## config.mk

```make
export PLATFORM = ihp-sg13g2
export DESIGN_NAME = simple_rsp_fifo
export DESIGN_NICKNAME = d
export VERILOG_FILES = /design/src/rtl/simple_rsp_fifo.sv
export SDC_FILE = /design/constraint.sdc
export NUM_CORES = 1
export LEC_CHECK = 0
export ABC_AREA = 1
export BUFFER_PORTS_ARGS = -buffer_cell sg13g2_buf_4
export CAP_MARGIN = 20
export CORE_MARGIN = 22
export CORE_UTILIZATION = 45
export CTS_CLUSTER_SIZE = 7
export DETAILED_ROUTE_END_ITERATION = 7
export SLEW_MARGIN = 10
export SYNTH_ARGS = -nofsm -noshare
export SYNTH_HDL_FRONTEND = slang
export SYNTH_SLANG_ARGS = --single-unit
```

## constraint.sdc

```tcl
create_clock -name clk -period 2.6 [get_ports clk]
set_input_delay 0.39 -clock clk [delete_from_list [all_inputs] [get_ports clk]]
set_output_delay 0.39 -clock clk [all_outputs]
set_load 0.05 [all_outputs]
```

## src/rtl/simple_rsp_fifo.sv

```systemverilog
// simple_rsp_fifo: synchronous first-word-fall-through FIFO with occupancy count.
// Revision: 1.0
`default_nettype none

module simple_rsp_fifo #(
  parameter int DATA_W = 8,
  parameter int DEPTH  = 8,
  localparam int AW    = $clog2(DEPTH),
  localparam int CW    = AW + 1
) (
  input  logic              clk,
  input  logic              rst,
  input  logic              push,
  input  logic [DATA_W-1:0] wdata,
  input  logic              pop,
  output logic [DATA_W-1:0] rdata,
  output logic              full,
  output logic              empty,
  output logic [CW-1:0]     count
);

  logic [DATA_W-1:0] mem [DEPTH];
  logic [AW-1:0]     wptr;
  logic [AW-1:0]     rptr;
  logic              do_push;
  logic              do_pop;

  assign empty   = (count == '0);
  assign full    = (count == CW'(DEPTH));
  assign do_pop  = pop && !empty;
  // A push into a full FIFO is only legal when the same edge frees a slot.
  assign do_push = push && (!full || do_pop);
  assign rdata   = mem[rptr];

  always_ff @(posedge clk) begin
    if (do_push) begin
      mem[wptr] <= wdata;
    end
  end

  always_ff @(posedge clk) begin
    if (rst) begin
      wptr  <= '0;
      rptr  <= '0;
      count <= '0;
    end else begin
      if (do_push) begin
        wptr <= wptr + 1'b1;
      end
      if (do_pop) begin
        rptr <= rptr + 1'b1;
      end
      case ({do_push, do_pop})
        2'b10:   count <= count + 1'b1;
        2'b01:   count <= count - 1'b1;
        default: count <= count;
      endcase
    end
  end

endmodule

`default_nettype wire

```

==> metrics.yaml, run 1 <==
hold_path:
  min_path_type: "in2reg"
sta:
  clock.fmax_mhz: 508.6
  slew_violations: 0
  slew_headroom_pct: 90.18
  skew_ns: 0.002774
  finalHoldViolCount: 0
  period_needed_ns: 1.966
  setup_tns_ns: 0
  fin_crit_sh_pct: 75.62
  rsz0062_at_grt: "no"
  setup_slack_ns: 0.6339
  worstMarginPinSlew_ns: 0.2461
  finalSetupViolCount: 0
  drv_fanout: 1
route:
  wl_metal4_um: 302
  routed_wl_um: 11820
  firstDrtPassIters: 4
  drt-metal2-wl_um: 6426
  drc: 0
  ant_nets: 0
  drtIter0Drc: 164
  vias: 3011
  wl_metal3_um: 5087
  wl_per_cell_um: 21.64
  vias_per_cell: 5.515
power:
  power_frac_comb_pct: 17.9
  p_switching_uw: 765.1
  peakVddDrop_mv: 6.538
  netSwitchingFraction_pct: 22.80
  sequentialPowerShare_pct: 59.1
  p_leak_uw: 0.4523
  powerDensity_mw_per_mm2: 419.5
  clockPowerShare_pct: 23.0
  p_int_uw: 2590
clock_tree:
  htreeDepth: 4
  postCtsSetupBuffers: 0
  ctsLongestPathBuffers: 2
  cts_tree: "built"
  clock_latency_ns: 0.33
  numCtsBuffers: 17
  cts_sinks: 77
  root_buffer: "buf_4"
  clk_pin_slew_ns: 0.03
  cts_resized: 0
  hold_buffers: 0
die:
  nWellTaps: 0
  io_pins: 26
  core.rowCount: 32
  die_x_um: 165.9
  fp.dieH_um: 165.9
  initial_core_util_pct: 45.55
  core_mm2: 0.01469
  fp.dieArea_mm2: 0.02754
worst_setup_path:
  cp_num_buf_inv: 4
  endpoint_kind: "output port"
  critPathMaxStageDelay_ns: 0.22
  startpoint_type: "flip-flop"
  worst-endpoint-arrival_ns: 1.58
  path_cells: "inv_1 -> buf_1 -> buf_1 -> a21oi_1 -> o21ai_1 -> o21ai_1 -> mux2_1 -> buf_4"
  cpLargestDelayFamily: "buffers and inverters"
  critPathMaxFanout: 8
  crit_slowest_cell: "dfrbpq_1"
  crit_type: "reg2out"
  worstPathRequired_ns: 2.21
flow_run:
  cap_violations: 0
global_route:
  grt_pass1_wl_um: 18900
  track_usage_pct: 6.027
  overflow: 0
  grt_max_degree: 17
  grt_pass1_vias: 3026
  antenna_found_initial: 0
synthesis:
  yosys_warnings: 1
  synth.area.mux_share_pct: 2.169
  ys_seq_area_share_pct: 56.37
  synth_compound_area_share_pct: 18.66
  synth_xor_area_share_pct: 0.6508
  synth.avg_cell_area_um2: 16.05
  ys_ff_latch: 77
  synthDistinctLibCells: 23
  syn_area_mm2: 0.006692
  synth_comb_area_leader: "compound AO/OA/AOI/OAI gates"
  yosys.area_share.simple_pct: 15.10
  synthCells: 417
finish:
  multi_input_area_mm2: 0.002448
  drive_gt1_share_pct: 10.62
  diodes: 0
  n_fill_cell: 849
  seq_area_mm2: 0.003772
  nets: 557
  mostFrequentLayoutCells: "o21ai_1, dfrbpq_1, tiehi"
  final_common_cell: "o21ai_1"
  syn_to_final_growth_pct: 19.55
placement:
  portBuffers: 25
  dp_hpwl_um: 9591
  gp_congestion: 0.5035
  pre_cts_slack_ns: 0.9870
run_status:
  status: "finished, violations left"
  violations: "fanout limit"
-- power by group through the flow --
stage                     clock [uW]  combinational [uW]  sequential [uW]
after floorplan                    0                 409             1990
after global placement             0                 593             2000
after detailed placement           0                 605             2000
after CTS                        788                 608             1990
after global routing             837                 671             2000
final                            770                 602             1980
-- layout make-up --
| cell class | instances | share of cell area (%) |
|---|---|---|
| repair buffers | 54 | 7.167 |
| inverters | 42 | 2.994 |
| tie cells | 77 | 6.986 |
| flip-flops and latches | 77 | 47.15 |
| multi-input cells | 276 | 30.60 |
| clock buffers | 17 | 4.899 |
| clock inverters | 3 | 0.2041 |
-- cells by family (layout without fill, tap and decap cells) --
| logic type | Yosys count | in the layout |
|---|---|---|
| AOI/OAI and AO/OA | 137 | 137 |
| and+or+nand+nor | 128 | 128 |
| DFF | 77 | 77 |
| buffers and inverters | 63 | 116 |
| muxes | 8 | 8 |
| xor gates and xnor gates | 3 | 3 |
| other | 1 | 77 |
-- cell usage after synthesis --
library cell,n,area [um^2]
o21ai_1,108,979.8
dfrbpq_1,77,3772
nand2_1,68,493.5
inv_1,38,206.8
nor2_1,32,232.2
a21oi_1,28,254.0
buf_1,9,65.32
mux2_1,8,145.2
nor3_1,7,63.50
buf_2,6,54.43
nand2_2,5,54.43
nand3_1,5,45.36
buf_4,4,58.06
nor2_2,4,43.55
nor2b_1,4,36.29
inv_2,3,21.77
xnor2_1,3,43.55
buf_8,2,47.17
nor3_2,2,32.66
a21oi_2,1,14.52
inv_4,1,10.89
nand2b_1,1,9.072
tiehi,1,7.258
-- through the flow --
step                      hold WS (ns)  instances  cell area, um^2  power [uW]  util [%]
after floorplan                 0.2676        493             7243        2397         -
after global placement          0.2794        526             7591        2589     51.68
after detailed placement        0.2846        526             7591        2606     51.68
after CTS                       0.2103        546             8000        3382     54.46
after global routing            0.1978        546             8000        3507     54.46
final                           0.2171        546             8000        3356     54.46
-- state kept, by name (all words and copies together) (netlist names), named ones only --
signal	flops
mem	64
wptr	3
count	4
rptr	3
-- metal layers --
layer | global-route usage, % | part of all wire [%] | vias to the layer above
Metal5 | 0 | 0 | -
Metal4 | 0 | 2.6 | 0
Metal2 | 15.42 | 54 | 1340
Metal1 | - | - | 1620
Metal3 | 9.396 | 43 | 51
-- final timing paths --
path	startpoint	end	slack [ns]	cells after the start
max	flip-flop	rdata[2]	0.63	8
min	rst	wptr[1]$_SDFFE_PP0P_	0.22	2
max reg2reg	count[0]$_SDFFE_PP0P_	mem[1][5]$_DFFE_PP_	1.13	12
min reg2reg	mem[4][1]$_DFFE_PP_	mem[4][1]$_DFFE_PP_	0.29	2
No activity file was read; power rests on OpenSTA's default activity.
==> inputs of run 2 (changes only) <==
--- a/config.mk
+++ b/config.mk
@@ -12,6 +12,7 @@
 export CORE_UTILIZATION = 45
 export CTS_CLUSTER_SIZE = 7
 export DETAILED_ROUTE_END_ITERATION = 7
+export PLACE_DENSITY = 0.67
 export SLEW_MARGIN = 10
 export SYNTH_ARGS = -nofsm -noshare
 export SYNTH_HDL_FRONTEND = slang
==> constraint.sdc (replaced) <==
create_clock -name clk -period 1.6 [get_ports clk]
set_input_delay 0.24 -clock clk [delete_from_list [all_inputs] [get_ports clk]]
set_output_delay 0.24 -clock clk [all_outputs]
set_load 0.05 [all_outputs]
==> run 2 against run 1 <==
Against the previous run: largest power group unchanged; count of clock-buffer cells in the layout unchanged; the flow still finishes with violations (fanout limit); register-to-register slack got worse by 0.89 ns; setup slack got worse by 0.54 ns; hold slack got worse by 0.15 ns; sequential power increased by 62%; cell area increased by 2.2%; via count decreased by 1.0%; first-iteration DRC count decreased by 43%; clock power increased by 62%; utilization increased by 1.2 points; die area unchanged; critical path type unchanged.
==> metrics.yaml, run 2 (same netlist as run 1, synthesis figures left out) <==
clock_tree:
  clock_latency_ns: 0.34
  root_buffer: "buf_4"
  numCtsBuffers: 17
  htreeDepth: 4
  ctsLongestPathBuffers: 2
  cts_sinks: 77
  clk_pin_slew_ns: 0.03
  hold_buffers: 0
  postCtsSetupBuffers: 0
  cts_tree: "built"
power:
  powerDensity_mw_per_mm2: 672.0
  p_total_uw: 5491
  p_leak_uw: 0.4511
  peakVddDrop_mv: 7.956
finish:
  seq_area_mm2: 0.003774
  fin_cells: 551
  largest_register_ffs: 64
  syn_to_final_growth_pct: 22.13
  drive_gt1_share_pct: 13.61
  final_common_cell: "o21ai_1"
  mostFrequentLayoutCells: "o21ai_1, tiehi, dfrbpq_1"
  n_fill_cell: 828
  nets: 562
  multi_input_area_mm2: 0.002449
  reg_top3: "mem (64), count (4)"
  diodes: 0
  regMostFlops: "mem"
hold_path:
  hp-start: "rst"
  min_path_cells: 2
  min_to: "wptr[0]$_SDFFE_PP0P_"
  min_path_type: "in2reg"
sta:
  period_needed_ns: 1.504
  clock.fmax_mhz: 664.9
  drv_fanout: 1
  slew_headroom_pct: 85.53
  setup_tns_ns: 0
  rsz0062_at_grt: "yes"
  worstMarginPinSlew_ns: 0.3628
  slew_violations: 0
  skew_ns: 0.003270
  fin_crit_sh_pct: 94.00
  finalSetupViolCount: 0
  finalHoldViolCount: 0
route:
  drc: 0
  vias: 2980
  wl_per_cell_um: 21.07
  ant_nets: 0
  firstDrtPassIters: 4
  routed_wl_um: 11610
  vias_per_cell: 5.408
  drtIter0Drc: 93
die:
  fp.dieH_um: 165.9
  core_mm2: 0.01469
  nWellTaps: 0
  io_pins: 26
  die_x_um: 165.9
  core.rowCount: 32
  initial_core_util_pct: 45.55
  fp.dieArea_mm2: 0.02754
worst_setup_path:
  endpoint_kind: "output port"
  crit_slowest_cell: "dfrbpq_2"
  startpoint_type: "flip-flop"
  path_cells: "inv_2 -> buf_4 -> buf_2 -> a21oi_1 -> o21ai_1 -> o21ai_1 -> mux2_1 -> buf_8"
  worst-endpoint-arrival_ns: 1.26
  worstPathRequired_ns: 1.36
  cp_num_buf_inv: 4
  critPathMaxFanout: 7
  crit_type: "reg2out"
  crit_top_cell: "o21ai_1"
  worstRegToRegCells: 10
  r2r-end: "mem[4][4]$_DFFE_PP_"
  critPathMaxStageDelay_ns: 0.20
  r2r_setup_slack_ns: 0.24
  r2r_start: "count[0]$_SDFFE_PP0P_"
  cpLargestDelayFamily: "buffers and inverters"
flow_run:
  cap_violations: 0
placement:
  portBuffers: 25
  dp_hpwl_um: 8990
  dp_cells: 531
  gp_congestion: 0.4791
run_status:
  status: "finished, violations left"
  violations: "fanout limit"
global_route:
  grt_pass1_wl_um: 18880
  grt_max_degree: 17
  track_usage_pct: 6.041
  grt_pass1_vias: 3030
  antenna_found_initial: 0
  overflow: 0
-- run 2: cell count changes in the layout (fill, tap and decap cells not counted), sizes merged --
cell	change
buf	+5
-- run 2: worst max-delay path by stage --
stage | startpoint | end | slack [ns] | cells past startpoint
5_1_grt | flip-flop | rdata[4] | -0.01 | 8
3_3_place_gp | count[0]$_SDFFE_PP0P_ | mem[4][2]$_DFFE_PP_ | 0.29 | 9
6_report | flip-flop | rdata[4] | 0.1 | 8
2_1_floorplan | count[0]$_SDFFE_PP0P_ | mem[7][6]$_DFFE_PP_ | 0.20 | 12
4_1_cts | flip-flop | rdata[0] | 0.001 | 8
3_5_place_dp | count[0]$_SDFFE_PP0P_ | mem[4][4]$_DFFE_PP_ | 0.27 | 10
-- run 2: where the power goes --
part	internal, uW	switching (uW)
registers	3080	128
logic	416	610
clock network	759	496
-- run 2: layer usage --
layer / share of wire (%) / track usage, % / vias to the layer above / wire [um]
Metal1: - / - / 1627 / -
Metal2: 54 / 15.34 / 1317 / 6240
Metal4: 1.1 / 0 / 0 / 123
Metal5: 0 / 0 / - / 0
Metal3: 45 / 9.508 / 36 / 5247
-- run 2: what timing repair did --
action	CTS	global route
setup endpoints to repair	7	8
pin swaps	0	2
gates resized for setup	10	17
-- run 2: cell type report --
type	count	share of cell area (%)
Multi-Input combinational cell	276	29.97
Inverter	42	3.020
Timing Repair Buffer	59	8.992
Clock inverter	3	0.1998
Clock buffer	17	4.796
Tie cell	77	6.838
Sequential cell	77	46.18
-- run 2: through the flow --
stage,setup slack [ns],area (um^2),util [%],hold slack (ns)
finish,0.09601,8172,55.63,0.06973
global route,-0.009859,8172,55.63,0.04397
CTS,0.001214,8078,54.99,0.06063
detailed placement,0.2690,7637,51.99,0.2827
global placement,0.2945,7637,51.99,0.2784
floorplan,0.1992,7243,-,0.2676
==> inputs of run 3 (changes only) <==
--- a/config.mk
+++ b/config.mk
@@ -8,11 +8,13 @@
 export ABC_AREA = 1
 export BUFFER_PORTS_ARGS = -buffer_cell sg13g2_buf_4
 export CAP_MARGIN = 20
+export CELL_PAD_IN_SITES_DETAIL_PLACEMENT = 0
+export CELL_PAD_IN_SITES_GLOBAL_PLACEMENT = 1
 export CORE_MARGIN = 22
-export CORE_UTILIZATION = 45
+export CORE_UTILIZATION = 43
 export CTS_CLUSTER_SIZE = 7
 export DETAILED_ROUTE_END_ITERATION = 7
-export PLACE_DENSITY = 0.67
+export PLACE_DENSITY_LB_ADDON = 0.1
 export SLEW_MARGIN = 10
 export SYNTH_ARGS = -nofsm -noshare
 export SYNTH_HDL_FRONTEND = slang
==> run 3 against run 2 <==
Against the previous run: sequential share of layout area up 0.20 points; sequential cell count unchanged; count of clock-buffer cells in the layout stayed put; power decreased by 0.57%; clock skew barely moved; cell area decreased by 0.49%; critical endpoint unchanged; the flow still finishes with violations (fanout limit); die area grew 3.4%; clock power barely moved; wire length grew 0.70%; hold slack gained 0.0036 ns.
==> metrics.yaml, run 3 (same netlist as run 1, synthesis figures left out) <==
die:
  core_mm2: 0.01504
  nWellTaps: 0
  fp.dieArea_mm2: 0.02847
  core.rowCount: 32
  io_pins: 26
  die_x_um: 168.7
  initial_core_util_pct: 44.50
  fp.dieH_um: 168.7
finish:
  n_fill_cell: 875
  nets: 564
  drive_gt1_share_pct: 13.38
  multi_input_area_mm2: 0.002448
  final_common_cell: "o21ai_1"
  regMostFlops: "mem"
  diodes: 0
  reg_top3: "mem (64), count (4)"
  largest_register_ffs: 64
  seq_area_mm2: 0.003772
  fin_cells: 553
  mostFrequentLayoutCells: "o21ai_1, dfrbpq_1, tiehi"
  syn_to_final_growth_pct: 21.53
worst_setup_path:
  critPathMaxFanout: 8
  r2r-end: "mem[4][7]$_DFFE_PP_"
  startpoint_type: "flip-flop"
  worstRegToRegCells: 10
  r2r_start: "count[0]$_SDFFE_PP0P_"
  r2r_setup_slack_ns: 0.22
  worstPathRequired_ns: 1.36
  worst-endpoint-arrival_ns: 1.27
  crit_type: "reg2out"
  endpoint_kind: "output port"
sta:
  setup_tns_ns: 0
  setup_slack_ns: 0.09247
  skew_ns: 0.003326
  fin_crit_sh_pct: 94.22
  whs_ns: 0.07336
  slew_violations: 0
  slew_headroom_pct: 86.38
  rsz0062_at_grt: "no"
  finalSetupViolCount: 0
  drv_fanout: 1
  finalHoldViolCount: 0
  clock.fmax_mhz: 663.3
  period_needed_ns: 1.508
  worstMarginPinSlew_ns: 0.3416
global_route:
  grt_pass1_vias: 3006
  grt_pass1_wl_um: 18350
  track_usage_pct: 5.801
  overflow: 0
  grt_max_degree: 17
  antenna_found_initial: 0
clock_tree:
  root_buffer: "buf_4"
  cts_tree: "built"
  clock_latency_ns: 0.33
  clk_pin_slew_ns: 0.03
  ctsLongestPathBuffers: 2
  cts_sinks: 77
  numCtsBuffers: 17
  htreeDepth: 4
placement:
  gp_congestion: 0.4985
  portBuffers: 25
  dp_cells: 530
  dp_hpwl_um: 8834
  pre_cts_slack_ns: 0.1642
power:
  peakVddDrop_mv: 40.02
  p_total_uw: 5460
  p_leak_uw: 0.4674
  powerDensity_mw_per_mm2: 671.4
flow_run:
  cap_violations: 0
route:
  drtIter0Drc: 153
  wl_per_cell_um: 21.14
  drc: 0
  ant_nets: 0
  vias: 2990
  routed_wl_um: 11690
  vias_per_cell: 5.407
  firstDrtPassIters: 5
hold_path:
  min_to: "mem[1][2]$_DFFE_PP_"
  hp-start: "wdata[2]"
  min_path_cells: 3
  min_path_type: "in2reg"
run_status:
  violations: "fanout limit"
  status: "finished, violations left"
-- run 3: cell types whose count changed in the layout (fill, tap and decap cells not counted), sizes merged --
cell  before  now
buf       76   78
-- run 3: cell type report --
cell class	count	area share (%)
flip-flops and latches	77	46.39
clock inverters	3	0.2008
repair buffers	61	8.545
multi-input cells	276	30.10
clock buffers	17	4.819
inverters	42	3.079
tie cells	77	6.872
-- run 3: repair_timing --
item | CTS | global route
setup endpoints to repair | 8 | 9
setup buffers | 0 | 3
resized for setup | 4 | 11
pin swaps | 0 | 0
hold buffers | 0 | 0
-- run 3: routing by layer --
metal,up-vias,wire length (um),GRT usage (%)
Metal1,1625,-,-
Metal2,1322,6335,14.74
Metal3,41,5146,9.098
Metal4,2,208,0
Metal5,-,2,0
-- run 3: critical path, stage by stage, from the launching register on --
cell and delay [ns]:
dfrbpq_1 0.21, buf_2 0.15, buf_2 0.14, nor2_1 0.06, o21ai_1 0.11, mux2_1 0.13, buf_4 0.13
-- run 3: worst max-delay path by stage --
stage,from,endpoint,slack (ns),cells past startpoint
after floorplan,count[0]$_SDFFE_PP0P_,mem[7][6]$_DFFE_PP_,0.20,12
after global placement,count[0]$_SDFFE_PP0P_,mem[6][6]$_DFFE_PP_,0.18,9
after detailed placement,count[0]$_SDFFE_PP0P_,mem[6][5]$_DFFE_PP_,0.16,9
after CTS,flip-flop,rdata[4],0.02,6
after global routing,flip-flop,rdata[1],0.001,6
final,flip-flop,rdata[4],0.09,6
-- run 3: report_power, final --
part           total (uW)  internal, uW  switching, uW
Clock                1260           758            506
Combinational         982           388            594
Sequential           3210          3080            132
Total                5460          4230           1230
-- run 3: metrics by stage --
stage	cell area, um^2	util, %
6_report	8132	54.08
5_1_grt	8132	54.08
4_1_cts	8061	53.61
3_5_place_dp	7642	50.82
3_3_place_gp	7642	50.82
2_1_floorplan	7243	-
